## src/rtl/dual_issue_decode_stage_pkg.sv

```systemverilog
// Shared encodings for the dual-issue decode stage: RV32I opcode/funct fields,
// ALU op and branch-type codes, per-lane decode record and the mode FSM states.
package dual_issue_decode_stage_pkg;

  localparam logic [6:0] OP_R      = 7'b0110011;
  localparam logic [6:0] OP_I      = 7'b0010011;
  localparam logic [6:0] OP_LOAD   = 7'b0000011;
  localparam logic [6:0] OP_STORE  = 7'b0100011;
  localparam logic [6:0] OP_JALR   = 7'b1100111;
  localparam logic [6:0] OP_BRANCH = 7'b1100011;

  localparam logic [6:0] F7_BASE = 7'b0000000;
  localparam logic [6:0] F7_ALT  = 7'b0100000;

  localparam logic [2:0] F3_ADD_SUB = 3'b000;
  localparam logic [2:0] F3_SLL     = 3'b001;
  localparam logic [2:0] F3_SR      = 3'b101;

  typedef enum logic [2:0] {
    ALU_ADD   = 3'b000,
    ALU_AND   = 3'b001,
    ALU_OR    = 3'b010,
    ALU_XOR   = 3'b011,
    ALU_SHIFT = 3'b100,
    ALU_CMP   = 3'b101
  } alu_op_e;

  typedef enum logic [2:0] {
    BR_EQ  = 3'b000,
    BR_NE  = 3'b001,
    BR_LT  = 3'b010,
    BR_GE  = 3'b011,
    BR_LTU = 3'b100,
    BR_GEU = 3'b101
  } br_type_e;

  typedef enum logic [1:0] {
    S_NORMAL = 2'b00,
    S_DRAIN  = 2'b01,
    S_SWITCH = 2'b10
  } state_e;

  typedef struct packed {
    alu_op_e  alu_op;
    logic     alu_src;
    logic     sub;
    logic     shift_right;
    logic     shift_arith;
    logic     mem_write;
    logic     branch;
    br_type_e branch_type;
    logic     illegal;
  } dec_t;

  function automatic alu_op_e alu_op_of(input logic [2:0] f3);
    case (f3)
      3'b000:         return ALU_ADD;
      3'b001, 3'b101: return ALU_SHIFT;
      3'b010, 3'b011: return ALU_CMP;
      3'b100:         return ALU_XOR;
      3'b110:         return ALU_OR;
      default:        return ALU_AND;
    endcase
  endfunction

endpackage

```

## src/rtl/dual_issue_decode_stage_if.sv

```systemverilog
// Bundle handshake, mode control and decoded-field bus of the decode stage.
interface dual_issue_decode_stage_if #(
  parameter int unsigned LANES = 2,
  parameter int unsigned CNT_W = 8
);
  logic                     in_valid;
  logic                     in_ready;
  logic [LANES-1:0]         in_lane_valid;
  logic [32*LANES-1:0]      in_instr;
  logic                     mode_i;
  logic                     mode_q;
  logic                     mode_busy;
  logic                     out_valid;
  logic                     out_ready;
  logic [LANES-1:0]         out_lane_valid;
  logic [3*LANES-1:0]       out_alu_op;
  logic [LANES-1:0]         out_alu_src;
  logic [LANES-1:0]         out_sub;
  logic [LANES-1:0]         out_shift_right;
  logic [LANES-1:0]         out_shift_arith;
  logic [LANES-1:0]         out_mem_write;
  logic [LANES-1:0]         out_branch;
  logic [3*LANES-1:0]       out_branch_type;
  logic [LANES-1:0]         out_illegal;
  logic [CNT_W*LANES-1:0]   illegal_cnt;

  modport slave (
    input  in_valid, in_lane_valid, in_instr, mode_i, out_ready,
    output in_ready, mode_q, mode_busy, out_valid, out_lane_valid, out_alu_op,
           out_alu_src, out_sub, out_shift_right, out_shift_arith, out_mem_write,
           out_branch, out_branch_type, out_illegal, illegal_cnt
  );

  modport master (
    output in_valid, in_lane_valid, in_instr, mode_i, out_ready,
    input  in_ready, mode_q, mode_busy, out_valid, out_lane_valid, out_alu_op,
           out_alu_src, out_sub, out_shift_right, out_shift_arith, out_mem_write,
           out_branch, out_branch_type, out_illegal, illegal_cnt
  );
endinterface

```

## src/rtl/dual_issue_decode_stage_lane_decoder.sv

```systemverilog
// Combinational single-lane RV32I decoder; an undecodable word yields only illegal=1.
module lane_decoder
  import dual_issue_decode_stage_pkg::*;
(
  input  logic [31:0] i_instr,
  output dec_t        o_dec
);

  logic [6:0] w_opcode;
  logic [2:0] w_f3;
  logic [6:0] w_f7;
  logic       w_illegal;
  logic       w_unused_bits;

  assign w_opcode      = i_instr[6:0];
  assign w_f3          = i_instr[14:12];
  assign w_f7          = i_instr[31:25];
  assign w_unused_bits = ^{i_instr[24:15], i_instr[11:7]};

  always_comb begin
    o_dec     = '0;
    w_illegal = 1'b0;
    case (w_opcode)
      OP_R: begin
        if (w_f7 != F7_BASE && w_f7 != F7_ALT)
          w_illegal = 1'b1;
        else if (w_f7 == F7_ALT && w_f3 != F3_ADD_SUB && w_f3 != F3_SR)
          w_illegal = 1'b1;
        o_dec.alu_op      = alu_op_of(w_f3);
        o_dec.sub         = (w_f7 == F7_ALT) && (w_f3 == F3_ADD_SUB);
        o_dec.shift_right = (w_f3 == F3_SR);
        o_dec.shift_arith = (w_f3 == F3_SR) && i_instr[30];
      end
      OP_I: begin
        o_dec.alu_src     = 1'b1;
        o_dec.alu_op      = alu_op_of(w_f3);
        o_dec.shift_right = (w_f3 == F3_SR);
        o_dec.shift_arith = (w_f3 == F3_SR) && i_instr[30];
      end
      OP_LOAD, OP_JALR: o_dec.alu_src = 1'b1;
      OP_STORE: begin
        o_dec.alu_src   = 1'b1;
        o_dec.mem_write = 1'b1;
      end
      OP_BRANCH: begin
        o_dec.branch = 1'b1;
        case (w_f3)
          3'b000:  o_dec.branch_type = BR_EQ;
          3'b001:  o_dec.branch_type = BR_NE;
          3'b100:  o_dec.branch_type = BR_LT;
          3'b101:  o_dec.branch_type = BR_GE;
          3'b110:  o_dec.branch_type = BR_LTU;
          3'b111:  o_dec.branch_type = BR_GEU;
          default: w_illegal = 1'b1;
        endcase
      end
      default: w_illegal = 1'b1;
    endcase
    if (w_illegal) begin
      o_dec         = '0;
      o_dec.illegal = 1'b1;
    end
  end

endmodule

```

## src/rtl/dual_issue_decode_stage.sv

```systemverilog
// Registered N-lane decode stage with split/unified mode FSM that drains the
// output register before switching, plus saturating per-lane illegal counters.
module dual_issue_decode_stage
  import dual_issue_decode_stage_pkg::*;
#(
  parameter int unsigned LANES      = 2,
  parameter int unsigned CNT_W      = 8,
  parameter logic        RESET_MODE = 1'b0
) (
  input  logic                   clk,
  input  logic                   rst,
  dual_issue_decode_stage_if.slave bus
);

  state_e           r_state, w_state_nxt;
  logic             r_mode_q;
  logic             r_out_valid;
  logic [LANES-1:0] r_lane_vld;
  logic [LANES-1:0] w_lane_vld;
  dec_t             w_dec [LANES];
  dec_t             r_dec [LANES];
  logic [CNT_W-1:0] r_cnt [LANES];
  logic             w_in_ready;
  logic             w_accept;

  assign w_in_ready = (r_state == S_NORMAL) && (bus.mode_i == r_mode_q) &&
                      (!r_out_valid || bus.out_ready);
  assign w_accept   = bus.in_valid && w_in_ready;

  assign bus.in_ready       = w_in_ready;
  assign bus.mode_q         = r_mode_q;
  assign bus.mode_busy      = (r_state != S_NORMAL);
  assign bus.out_valid      = r_out_valid;
  assign bus.out_lane_valid = r_lane_vld;

  for (genvar g = 0; g < LANES; g++) begin : g_lane
    lane_decoder u_dec (
      .i_instr (bus.in_instr[g*32 +: 32]),
      .o_dec   (w_dec[g])
    );
    // Unified mode runs only lane 0; upper lanes are masked before counting and registering.
    if (g == 0) begin : g_l0
      assign w_lane_vld[g] = bus.in_lane_valid[g];
    end else begin : g_ln
      assign w_lane_vld[g] = bus.in_lane_valid[g] && !r_mode_q;
    end
    assign bus.out_alu_op[g*3 +: 3]      = r_dec[g].alu_op;
    assign bus.out_alu_src[g]            = r_dec[g].alu_src;
    assign bus.out_sub[g]                = r_dec[g].sub;
    assign bus.out_shift_right[g]        = r_dec[g].shift_right;
    assign bus.out_shift_arith[g]        = r_dec[g].shift_arith;
    assign bus.out_mem_write[g]          = r_dec[g].mem_write;
    assign bus.out_branch[g]             = r_dec[g].branch;
    assign bus.out_branch_type[g*3 +: 3] = r_dec[g].branch_type;
    assign bus.out_illegal[g]            = r_dec[g].illegal;
    assign bus.illegal_cnt[g*CNT_W +: CNT_W] = r_cnt[g];
  end

  always_comb begin
    w_state_nxt = r_state;
    case (r_state)
      S_NORMAL: if (bus.mode_i != r_mode_q) w_state_nxt = S_DRAIN;
      S_DRAIN:  if (!r_out_valid || bus.out_ready) w_state_nxt = S_SWITCH;
      S_SWITCH: w_state_nxt = S_NORMAL;
      default:  w_state_nxt = S_NORMAL;
    endcase
  end

  // mode_q samples mode_i in SWITCH, so a request reverted during DRAIN is a no-op.
  always_ff @(posedge clk or posedge rst) begin
    if (rst) begin
      r_state  <= S_NORMAL;
      r_mode_q <= RESET_MODE;
    end else begin
      r_state <= w_state_nxt;
      if (r_state == S_SWITCH) r_mode_q <= bus.mode_i;
    end
  end

  always_ff @(posedge clk or posedge rst) begin
    if (rst) begin
      r_out_valid <= 1'b0;
      r_lane_vld  <= '0;
      for (int unsigned i = 0; i < LANES; i++) r_dec[i] <= '0;
    end else if (w_accept) begin
      r_out_valid <= 1'b1;
      r_lane_vld  <= w_lane_vld;
      for (int unsigned i = 0; i < LANES; i++)
        r_dec[i] <= w_lane_vld[i] ? w_dec[i] : '0;
    end else if (bus.out_ready) begin
      r_out_valid <= 1'b0;
    end
  end

  always_ff @(posedge clk or posedge rst) begin
    if (rst) begin
      for (int unsigned i = 0; i < LANES; i++) r_cnt[i] <= '0;
    end else begin
      for (int unsigned i = 0; i < LANES; i++)
        if (w_accept && w_lane_vld[i] && w_dec[i].illegal && (r_cnt[i] != '1))
          r_cnt[i] <= r_cnt[i] + CNT_W'(1);
    end
  end

endmodule

```

## src/flat_wrapper.sv

```systemverilog
// flat-port wrapper written by rule: the top's interface ports become plain ports
module dual_issue_decode_stage_flat import dual_issue_decode_stage_pkg::*;
#(
  parameter int unsigned LANES      = 2,
  parameter int unsigned CNT_W      = 8,
  parameter logic        RESET_MODE = 1'b0
)
  (clk, rst, bus_in_valid, bus_in_lane_valid, bus_in_instr, bus_mode_i, bus_out_ready, bus_in_ready, bus_mode_q, bus_mode_busy, bus_out_valid, bus_out_lane_valid, bus_out_alu_op, bus_out_alu_src, bus_out_sub, bus_out_shift_right, bus_out_shift_arith, bus_out_mem_write, bus_out_branch, bus_out_branch_type, bus_out_illegal, bus_illegal_cnt);
  dual_issue_decode_stage_if #(.LANES(LANES), .CNT_W(CNT_W)) bus_i ();
  input  logic clk;
  input  logic rst;
  input wire logic [$bits(bus_i.in_valid)-1:0] bus_in_valid;
  input wire logic [$bits(bus_i.in_lane_valid)-1:0] bus_in_lane_valid;
  input wire logic [$bits(bus_i.in_instr)-1:0] bus_in_instr;
  input wire logic [$bits(bus_i.mode_i)-1:0] bus_mode_i;
  input wire logic [$bits(bus_i.out_ready)-1:0] bus_out_ready;
  output wire logic [$bits(bus_i.in_ready)-1:0] bus_in_ready;
  output wire logic [$bits(bus_i.mode_q)-1:0] bus_mode_q;
  output wire logic [$bits(bus_i.mode_busy)-1:0] bus_mode_busy;
  output wire logic [$bits(bus_i.out_valid)-1:0] bus_out_valid;
  output wire logic [$bits(bus_i.out_lane_valid)-1:0] bus_out_lane_valid;
  output wire logic [$bits(bus_i.out_alu_op)-1:0] bus_out_alu_op;
  output wire logic [$bits(bus_i.out_alu_src)-1:0] bus_out_alu_src;
  output wire logic [$bits(bus_i.out_sub)-1:0] bus_out_sub;
  output wire logic [$bits(bus_i.out_shift_right)-1:0] bus_out_shift_right;
  output wire logic [$bits(bus_i.out_shift_arith)-1:0] bus_out_shift_arith;
  output wire logic [$bits(bus_i.out_mem_write)-1:0] bus_out_mem_write;
  output wire logic [$bits(bus_i.out_branch)-1:0] bus_out_branch;
  output wire logic [$bits(bus_i.out_branch_type)-1:0] bus_out_branch_type;
  output wire logic [$bits(bus_i.out_illegal)-1:0] bus_out_illegal;
  output wire logic [$bits(bus_i.illegal_cnt)-1:0] bus_illegal_cnt;
  assign bus_i.in_valid = bus_in_valid;
  assign bus_i.in_lane_valid = bus_in_lane_valid;
  assign bus_i.in_instr = bus_in_instr;
  assign bus_i.mode_i = bus_mode_i;
  assign bus_i.out_ready = bus_out_ready;
  assign bus_in_ready = bus_i.in_ready;
  assign bus_mode_q = bus_i.mode_q;
  assign bus_mode_busy = bus_i.mode_busy;
  assign bus_out_valid = bus_i.out_valid;
  assign bus_out_lane_valid = bus_i.out_lane_valid;
  assign bus_out_alu_op = bus_i.out_alu_op;
  assign bus_out_alu_src = bus_i.out_alu_src;
  assign bus_out_sub = bus_i.out_sub;
  assign bus_out_shift_right = bus_i.out_shift_right;
  assign bus_out_shift_arith = bus_i.out_shift_arith;
  assign bus_out_mem_write = bus_i.out_mem_write;
  assign bus_out_branch = bus_i.out_branch;
  assign bus_out_branch_type = bus_i.out_branch_type;
  assign bus_out_illegal = bus_i.out_illegal;
  assign bus_illegal_cnt = bus_i.illegal_cnt;
  dual_issue_decode_stage #(.LANES(LANES), .CNT_W(CNT_W), .RESET_MODE(RESET_MODE)) u_core (.clk(clk), .rst(rst), .bus(bus_i));
endmodule
```

## config.mk

```make
export PLATFORM = ihp-sg13g2
export DESIGN_NAME = dual_issue_decode_stage_flat
export DESIGN_NICKNAME = d
export VERILOG_FILES = /design/src/rtl/dual_issue_decode_stage_pkg.sv /design/src/rtl/dual_issue_decode_stage_if.sv /design/src/rtl/dual_issue_decode_stage_lane_decoder.sv /design/src/rtl/dual_issue_decode_stage.sv /design/src/flat_wrapper.sv
export SDC_FILE = /design/constraint.sdc
export NUM_CORES = 1
export LEC_CHECK = 0
export BUFFER_PORTS_ARGS = -buffer_cell sg13g2_buf_4
export CORE_MARGIN = 18
export CORE_UTILIZATION = 43
export CTS_BUF_LIST = sg13g2_buf_8 sg13g2_buf_16
export DETAILED_ROUTE_END_ITERATION = 8
export PLACE_DENSITY = 0.77
export SYNTH_ARGS = -nofsm -noshare
export SYNTH_HDL_FRONTEND = slang
export SYNTH_SLANG_ARGS = --single-unit
export TNS_END_PERCENT = 30
```

## constraint.sdc

```tcl
create_clock -name clk -period 1.2 [get_ports clk]
set_input_delay 0.06 -clock clk [delete_from_list [all_inputs] [get_ports clk]]
set_output_delay 0.06 -clock clk [all_outputs]
set_load 0.05 [all_outputs]
```

# [Word-level counts from Yosys, hierarchy flattened]
# Cells that the tools add are included.
[op_classes] mul=0 add_sub_neg=2 magnitude_cmp=0 bitwise_logic=0 n_shift=0 div_mod_pow=0 eq_ne=40 mux=33 n_reduce_logical=43
[op_table] cell="$pmux 3 s5" n=4
[op_table] cell="$mux 13" n=4
[op_table] cell="$eq 7x6->1 const B" n=6
[op_table] cell="$eq 7x7->1 const B" n=4
[op_table] cell="$eq 3x3->1 const B" n=8
[op_table] cell="$logic_and 1x1->1" n=20
[op_table] cell="$add 8x1->8 const B" n=2
[op_table] cell="$ne 8x8->1 const B" n=2
[op_table] cell="$eq 7x2->1 const B" n=2
[op_table] cell="$eq 7x5->1 const B" n=2
[op_table] cell="$mux 1" n=14
[op_table] cell="$ne 7x6->1 const B" n=2
[op_table] cell="$reduce_bool 7->1" n=2
[op_table] cell="$eq 3x2->1 const B" n=4
[op_table] cell="$reduce_or 2->1" n=6
[op_table] cell="$reduce_or 6->1" n=2
[op_table] cell="$mux 2" n=4
[op_table] cell="$mux 4" n=2
[op_table] cell="$reduce_or 4->1" n=2
[op_table] cell="$eq 3x1->1 const B" n=2
[op_table] cell="$logic_not 3->1" n=2
[op_table] cell="$mux 3" n=2
[op_table] cell="$ne 3x3->1 const B" n=2
[op_table] cell="$pmux 1 s3" n=2
[op_table] cell="13 further kinds" n=16
[word_totals] romBits=0 out_inout_bits=48 n_memories=0 ramBits=0 regBits=48 latchBits=0 inputBits=71 word_cells=142

# [Logic depth before layout (Yosys ltp)]
# Gate-level depths: netlist of run 1.
[depth] word_depth=9 depth_mapped=7 depth_no_buf=6

# [Cells and area by module]
# A second synthesis of run 1 with hierarchy kept.
[unflattened] hier_cells=295 hier_area_um2=4822.2
[by_module_without_submodules] module="dual_issue_decode_stage" instances=1 seq_area_each_um2=2351.5 area_per_inst_um2=3811.6 cells_each=197
[by_module_without_submodules] module="lane_decoder at u_core.g_lane[1].u_dec" instances=1 seq_area_each_um2=0.0 area_per_inst_um2=520.7 cells_each=49
[by_module_without_submodules] module="lane_decoder at u_core.g_lane[0].u_dec" instances=1 seq_area_each_um2=0.0 area_per_inst_um2=489.9 cells_each=49

# [Worst setup path before layout of run 1]
# Ideal clock, no wire load.
[synth_path] path_kind="reg-to-reg" from="register u_core.r_mode_q (netlist: u_core.bus.mode_q)" to="register u_core.r_cnt, in the netlist u_core.bus.illegal_cnt[5]" period_less_slack_ns=1.372 t_required_ns=1.070 stages_incl_launch_ff=8 arrival_ns=1.243 setup_ns=0.130 path_buffers=1 setup_slack_ns=-0.172 path_cell_list="dfrbpq_1 > xor2_1 > or4_1 > buf_2 > or2_1 > a21oi_2 > nand4_1 > xnor2_1"
[synth_between] elab_chain_cells=7
[synth_rtl] item="start: declaration" line_no="dual_issue_decode_stage.sv:16" text="logic r_mode_q;"
[synth_rtl] item="start signal: assignment" line_no="dual_issue_decode_stage.sv:76" text="if (r_state == S_SWITCH) r_mode_q <= bus.mode_i;"
[synth_rtl] item="$eq 1x1->1" line_no="dual_issue_decode_stage.sv:26" text="assign w_in_ready = (r_state == S_NORMAL) && (bus.mode_i == r_mode_q) &&"
[synth_rtl] item="$logic_and 1x1->1 (2 in a row)" line_no="dual_issue_decode_stage.sv:26"
[synth_rtl] item="$logic_and 1x1->1" line_no="dual_issue_decode_stage.sv:28" text="assign w_accept = bus.in_valid && w_in_ready;"
[synth_rtl] item="$logic_and 1x1->1 (3 in a row)" line_no="dual_issue_decode_stage.sv:100" text="if (w_accept && w_lane_vld[i] && w_dec[i].illegal && (r_cnt[i] != '1))"
[synth_rtl] item="end signal: indexed assignment" line_no="dual_issue_decode_stage.sv:101" text="r_cnt[i] <= r_cnt[i] + CNT_W'(1);"
[synth_rtl] item="end: declaration" line_no="dual_issue_decode_stage.sv:22" text="logic [CNT_W-1:0] r_cnt [LANES];"
# No other way between the ends.
# A chain may end at the register's enable or synchronous reset.

# [Worst setup path after layout of run 1]
[layout_path] from="register u_core.r_state[1]" to="register u_core.r_cnt, in the netlist u_core.bus.illegal_cnt[5]"
[layout_between] elab_chain_cells=7
[layout_rtl] item="start: declaration" line_no="dual_issue_decode_stage.sv:15" text="state_e r_state, w_state_nxt;"
[layout_rtl] item="start signal: assignment" line_no="dual_issue_decode_stage.sv:75" text="r_state <= w_state_nxt;"
[layout_rtl] item="$logic_not 2->1" line_no="dual_issue_decode_stage.sv:26"
[layout_rtl] item="$logic_and 1x1->1 (2 in a row)" line_no="dual_issue_decode_stage.sv:26"
[layout_rtl] item="$logic_and 1x1->1" line_no="dual_issue_decode_stage.sv:28"
[layout_rtl] item="$logic_and 1x1->1 (3 in a row)" line_no="dual_issue_decode_stage.sv:100"
# No other way between the ends.

==> results of run 1 <==
worst paths after layout:
| path | startpoint | to | slack (ns) | cells after the start |
|---|---|---|---|---|
| max | u_core.r_state[1] | u_core.bus.illegal_cnt[5] | -0.02 | 7 |
| max in group asynchronous | rst | u_core.bus.illegal_cnt[4] | 0.63 | 4 |
| min reg2reg | u_core.bus.out_branch[1] | u_core.bus.out_branch[1] | 0.28 | 2 |
| max reg2reg | u_core.r_state[1] | u_core.bus.illegal_cnt[5] | -0.02 | 7 |
| min in group asynchronous | rst | u_core.bus.out_shift_arith[1] | 0.23 | 2 |
| min | bus_in_instr[30] | u_core.bus.out_shift_arith[0] | 0.08 | 3 |
cell usage after synthesis, types with 3 or more instances:
cell / n / share of area (%)
sg13g2_a21o_1: 10 / 3.0
sg13g2_a22oi_1: 4 / 1.0
sg13g2_and2_1: 3 / 0.64
sg13g2_and3_1: 3 / 0.90
sg13g2_buf_1: 3 / 0.51
sg13g2_dfrbpq_1: 48 / 55
sg13g2_inv_1: 17 / 2.2
sg13g2_mux2_1: 3 / 1.3
sg13g2_nand2_1: 38 / 6.5
sg13g2_nand2b_1: 7 / 1.5
sg13g2_nand3_1: 9 / 1.9
sg13g2_nand3b_1: 3 / 0.90
sg13g2_nand4_1: 6 / 1.5
sg13g2_nor2_1: 10 / 1.7
sg13g2_nor2b_1: 9 / 1.9
sg13g2_nor3_1: 12 / 2.6
sg13g2_nor4_1: 3 / 0.77
sg13g2_o21ai_1: 23 / 4.9
sg13g2_or2_1: 4 / 0.85
sg13g2_or4_1: 3 / 1.0
sg13g2_xnor2_1: 11 / 3.8
sg13g2_xor2_1: 6 / 2.0
kinds of logic after synthesis:
| logic type | Yosys count |
|---|---|
| compound gates | 40 |
| xor+xnor | 17 |
| buf+inv | 22 |
| flops | 48 |
| mux | 3 |
| simple gates | 116 |
metrics by stage:
stage               worst slack [ns]  setup TNS, ns
finish                       -0.0210        -0.0386
global route                 -0.0962          -1.90
CTS                          -0.0329        -0.0939
detailed placement           -0.0459         -0.251
global placement             -0.0190        -0.0616
floorplan                     -0.121          -1.43
flip-flops by register name, summed over array words and instances (netlist names), 2 cells and up:
signal / flops
u_core.bus.out_branch: 2
u_core.bus.illegal_cnt: 16
u_core.bus.out_lane_valid: 2
u_core.r_state: 2
u_core.bus.out_mem_write: 2
u_core.bus.out_alu_op: 6
u_core.bus.out_shift_right: 2
u_core.bus.out_branch_type: 6
u_core.bus.out_sub: 2
u_core.bus.out_shift_arith: 2
u_core.bus.out_illegal: 2
u_core.bus.out_alu_src: 2
power by group through the flow:
stage | clock [mW] | sequential [mW] | combinational (mW)
floorplan | 0 | 2.97 | 0.400
global placement | 0 | 2.60 | 1.34
detailed placement | 0 | 2.60 | 1.36
CTS | 0.999 | 2.58 | 1.40
global route | 1.07 | 2.59 | 1.50
finish | 0.979 | 2.58 | 1.39
per-layer routing:
| layer | up-vias | GRT usage [%] |
|---|---|---|
| Metal4 | 0 | 0.0781 |
| Metal2 | 929 | 19.9 |
| Metal3 | 37 | 10.3 |
| Metal5 | - | 0 |
| Metal1 | 1168 | - |
critical path: stages, from the launching register on:
cell	delay (ns)
sg13g2_dfrbpq_1	0.17
sg13g2_or2_2	0.14
sg13g2_or4_1	0.24
sg13g2_or2_1	0.13
sg13g2_a21oi_2	0.08
sg13g2_buf_8	0.10
sg13g2_nand4_1	0.13
sg13g2_xnor2_1	0.12
cell type report:
cell class | instances | area, um2 | area share [%]
Sequential cell | 48 | 2360 | 38.1
Clock inverter | 7 | 38.1 | 0.615
Multi-Input combinational cell | 176 | 1810 | 29.3
Clock buffer | 9 | 212 | 3.43
Inverter | 18 | 99.8 | 1.61
Timing Repair Buffer | 136 | 1670 | 27.0
what timing repair did:
action	4_1_cts	5_1_grt
hold buffers	0	0
setup endpoints to repair	13	41
setup buffers	5	5
pin swaps	11	8
resized for setup	10	4
==> parameters.txt, run 1 <==
Parameter                              Value

Layout
  Number of nets at the end of the flow    460
  Leading cell type in the layout, fill and taps excluded    sg13g2_buf_4
  # fillers    498
  Summed area of non-filler cells in the final layout    0.00619 mm2
  Area delta synth->final    45.6%
  Leading cell types in the layout, fill and taps excluded    sg13g2_buf_4 (89), sg13g2_dfrbpq_1 (45), sg13g2_nand2_1 (37)
  Final instance count without filler cells    394
  Count of antenna diodes in the layout    0
  Fraction of layout instances using a drive strength above 1    32.5%
  Share of the core filled with cells    63.7%

Min path
  Worst Hold Class    in -> reg

Yosys
  Flop and latch count out of synthesis    48
  Mux share of post-synthesis cell area    1.28%
  Number of distinct library cells after synthesis    33
  Simple-gate portion of the synthesized area    24.7%
  Syn Nets    317
  Largest family of logic cells by synthesized area    simple AND/OR/NAND/NOR gates
  Yosys warns    1
  Top_reg_cell synth    sg13g2_dfrbpq_1
  Compound-Gate Fraction of Synth Area    9.81%
  Average cell area after synthesis    17.3 um2
  Mapped Cells    246
  XOR/XNOR Fraction of Synth Area    5.80%
  Cell area after synthesis    0.00425 mm2
  Part of the Yosys area used for sequential elements    55.3%

Timing
  Fin crit period    1.22 ns
  Fin. max-slew vios    0
  Worst Clk Skew    0.00231 ns
  Final setup violating endpoints    3
  Pins over their fanout limit    0
  Achievable frequency    819 MHz
  Final Hold Fails    0
  Remaining max-slew budget at the tightest pin    90.8%
  Share of the cycle needed by the critical path after routing    102%
  Worst hold slack    0.0772 ns
  Slew at the pin closest to its max-slew limit    0.230 ns
  RSZ-0062 raised after global routing    true
  Worst Slack Setup Final    -0.0210 ns

Floorplan
  Effective utilization at floorplan    43.8%
  Total Die Area    0.0183 mm2
  Core Area    0.00972 mm2
  Top Ports    119
  Die W    135 um
  Number of placement rows    26
  Number of tap instances    0
  Chip Height    135 um

Global route
  Pin count of the biggest net entering global routing    9
  All-layer global routing usage    7.27%
  Number of global-route vias before repair    2232
  Leftover overflow at the end of global routing    0
  Number of antenna violations at the first check in global routing    0
  Wire length of the first global-routing pass    14600 um

Routing
  Metal4 layer wire length in the routed design    222 um
  WL/cell    23.6 um
  Number of search-and-repair iterations in the first detailed-routing pass    4
  Total wirelength of the detailed-routed design    9310 um
  Violation count after the first detailed-routing iteration    148
  Routed wl Metal3    3730 um
  Count of nets left with antenna violations after detail routing    0
  Wl on Metal2    5360 um
  Mean number of vias per cell    5.42
  Remaining routing DRC violations    0
  Max Used Layer    Metal4
  Detailed-route via count    2134

Clock network
  Clk pin slew, worst setup/hold paths    0.03 ns
  Clock Root Buffer    sg13g2_buf_8
  Clock Sink Count    48
  Num CTS Buffers    9
  Total number of H-tree levels    3
  Clock latency on the worst-skew pair    0.17 ns
  CTS Buffer Depth    2
  TritonCTS clock tree    done

Critical path
  Crit path required time    1.25 ns
  Type of the setup path with the least slack    reg -> reg
  Top fanout value on the critical path    8
  Launching element type of the critical path    flip-flop
  Worst Setup End Kind    flip-flop
  Data arrival time at the worst-slack endpoint    1.27 ns

Pwr
  Sequential share of power    52.1%
  Switching fraction of total power    26.4%
  Clock network fraction of total power    19.8%
  Power density over the cells    800 mW/mm2
  Total power after layout    4.95 mW
  Leak Pwr    268 nW
  Largest vdd supply drop    16100 uV
  Combinational cell fraction of total power    28.1%
  Sw power    1.31 mW
  Cell internal pwr    3.64 mW

Placed design
  HPWL Detailed    7480 um
  Placed Area    0.00580 mm2
  Total of buffers placed on input and output ports    88
  Cell Count Post-Placement    368
  Routability-driven placement congestion ratio    0.552

Outcome
  Failing checks    negative setup slack
  Outcome    finished, violations left

Job
  Maximum capacitance violations    0
Note: power is estimated with default switching activity, not from simulation.
==> inputs of run 2 (changes only) <==
--- a/config.mk
+++ b/config.mk
@@ -11,6 +11,7 @@
 export CTS_BUF_LIST = sg13g2_buf_8 sg13g2_buf_16
 export DETAILED_ROUTE_END_ITERATION = 8
 export PLACE_DENSITY = 0.77
+export REMOVE_ABC_BUFFERS = 1
 export SYNTH_ARGS = -nofsm -noshare
 export SYNTH_HDL_FRONTEND = slang
 export SYNTH_SLANG_ARGS = --single-unit
==> run 2 against run 1 <==
  * The flow still finishes with violations (negative setup slack)
  * Sequential cell count is the same
  * Routed wire length grew 0.62%
  * Register-to-register slack lost 0.04 ns
  * Power shrank 0.70%
  * Fmax shrank 3.2%
  * Design area shrank 0.67%
  * Clock power shrank 5.2%
  * Critical path type unchanged
  * Largest power group unchanged
==> parameters.txt, run 2 (synthesized netlist as in run 1, its figures left out) <==
Parameter                              Value

Critical path
  Critical path cell sequence    or2_2 > or4_1 > buf_1 > buf_2 > or4_1 > nor2b_1 > a21o_1
  Reg-to-Reg End    u_core.bus.out_branch_type[1]
  Worst Setup End Kind    flip-flop
  Crit path required time    1.26 ns
  Launching element type of the critical path    flip-flop
  Data arrival time at the worst-slack endpoint    1.32 ns
  Worst r2r src    u_core.r_state[1]
  Reg2Reg Setup Slack    -0.06 ns
  Top fanout value on the critical path    4
  Highest-delay cell along the critical path    sg13g2_or4_1
  Most prevalent standard cell on the critical path    sg13g2_or4_1
  Worst Reg-to-Reg Cells    7
  Type of the setup path with the least slack    reg -> reg
  Slowest Stage Delay on Critical Path    0.26 ns

Timing
  Share of the cycle needed by the critical path after routing    105%
  Worst Slack Setup Final    -0.0617 ns
  Achievable frequency    793 MHz
  Fin. max-slew vios    0
  Fin crit period    1.26 ns
  Pins over their fanout limit    0
  Worst Clk Skew    0.00158 ns
  Final TNS setup    -0.401 ns
  Remaining max-slew budget at the tightest pin    90.6%
  Final setup violating endpoints    13
  RSZ-0062 raised after global routing    true
  Worst hold slack    0.0747 ns
  Slew at the pin closest to its max-slew limit    0.235 ns
  Final Hold Fails    0

Floorplan
  Die W    135 um
  Core Area    0.00972 mm2
  Total Die Area    0.0183 mm2
  Top Ports    119
  Number of tap instances    0
  Number of placement rows    26
  Chip Height    135 um
  Effective utilization at floorplan    43.8%

Routing
  Wl on Metal2    5040 um
  Detailed-route via count    2124
  Mean number of vias per cell    5.50
  Number of search-and-repair iterations in the first detailed-routing pass    4
  Routed wl Metal3    4150 um
  Violation count after the first detailed-routing iteration    183
  Metal4 layer wire length in the routed design    176 um
  Remaining routing DRC violations    0
  Max Used Layer    Metal4
  WL/cell    24.3 um
  Count of nets left with antenna violations after detail routing    0
  Total wirelength of the detailed-routed design    9370 um

Pwr
  Total power after layout    4.92 mW
  Leak Pwr    268 nW
  Largest vdd supply drop    11700 uV
  Power density over the cells    800 mW/mm2

Global route
  Number of global-route vias before repair    2162
  All-layer global routing usage    7.25%
  Pin count of the biggest net entering global routing    9
  Number of antenna violations at the first check in global routing    0
  Wire length of the first global-routing pass    14500 um
  Leftover overflow at the end of global routing    0

Job
  Maximum capacitance violations    0

Layout
  Area of the multi-input gates    0.00181 mm2
  Footprint of the flip-flops and latches    0.00235 mm2
  Share of the core filled with cells    63.3%
  # fillers    506
  Flip-flop count of the largest register, all copies and words added    16
  Final instance count without filler cells    386
  Count of antenna diodes in the layout    0
  Number of nets at the end of the flow    459
  Summed area of non-filler cells in the final layout    0.00615 mm2
  Area delta synth->final    44.6%
  Leading cell types in the layout, fill and taps excluded    sg13g2_buf_4 (93), sg13g2_dfrbpq_1 (47), sg13g2_nand2_1 (35)
  Fraction of layout instances using a drive strength above 1    33.2%
  Leading cell type in the layout, fill and taps excluded    sg13g2_buf_4

Min path
  Min-delay src    bus_in_instr[30]
  Cell depth of the worst hold path    3
  Hold-critical path endpoint    u_core.bus.out_shift_arith[0]
  Worst Hold Class    in -> reg

Placed design
  Pre-CTS setup slack    -0.0905 ns
  Total of buffers placed on input and output ports    88
  Placed Area    0.00576 mm2
  Cell Count Post-Placement    364
  HPWL Detailed    7560 um
  Routability-driven placement congestion ratio    0.562

Clock network
  TritonCTS clock tree    done
  CTS Buffer Depth    2
  Clock latency on the worst-skew pair    0.17 ns
  Num CTS Buffers    9
  Total number of H-tree levels    3
  Clock Root Buffer    sg13g2_buf_8
  Clock Sink Count    48
  Clk pin slew, worst setup/hold paths    0.03 ns
  Hold buffer count at cts    0

Outcome
  Failing checks    negative setup slack
  Outcome    finished, violations left
[run 2: worst max path at each step]
stage                            from                             to  slack [ns]  cells after the start
floorplan           u_core.bus.mode_q      u_core.bus.illegal_cnt[5]       -0.42                      6
global placement    u_core.r_state[1]      u_core.bus.illegal_cnt[3]       -0.03                      6
detailed placement  u_core.r_state[1]      u_core.bus.illegal_cnt[5]       -0.09                      6
CTS                 u_core.r_state[1]      u_core.bus.illegal_cnt[0]       -0.07                      7
global route        u_core.r_state[1]  u_core.bus.out_branch_type[1]       -0.14                      7
finish              u_core.r_state[1]  u_core.bus.out_branch_type[1]       -0.06                      7
[run 2: area by class of cell]
cell class / count / area share [%]
inverter: 18 / 1.62
multi-input combinational: 176 / 29.4
clock buffer: 9 / 3.45
timing repair buffer: 135 / 27.2
sequential: 48 / 38.3
[run 2: critical path, delay by kind of cell, from the launching register on]
family / cells / cell delay [ns]
flops: 1 / 0.17
buf+inv: 2 / 0.17
simple gates: 4 / 0.72
compound gates: 1 / 0.08
[run 2: layer usage]
| metal | vias up | track usage [%] |
|---|---|---|
| Metal4 | 0 | 0 |
| Metal3 | 37 | 10.8 |
| Metal5 | - | 0 |
| Metal2 | 931 | 19.3 |
| Metal1 | 1156 | - |
[run 2: what timing repair did]
action                                  CTS  global route
setup buffers                             5             8
pin swaps                                 5            13
endpoints found under the setup margin   21            32
gates resized for setup                   5            18
[run 2: power breakdown]
part	total [mW]	switching, mW	internal, mW
logic	1.38	0.798	0.585
registers	2.61	0.114	2.49
clock network	0.928	0.377	0.551
total	4.92	1.29	3.63
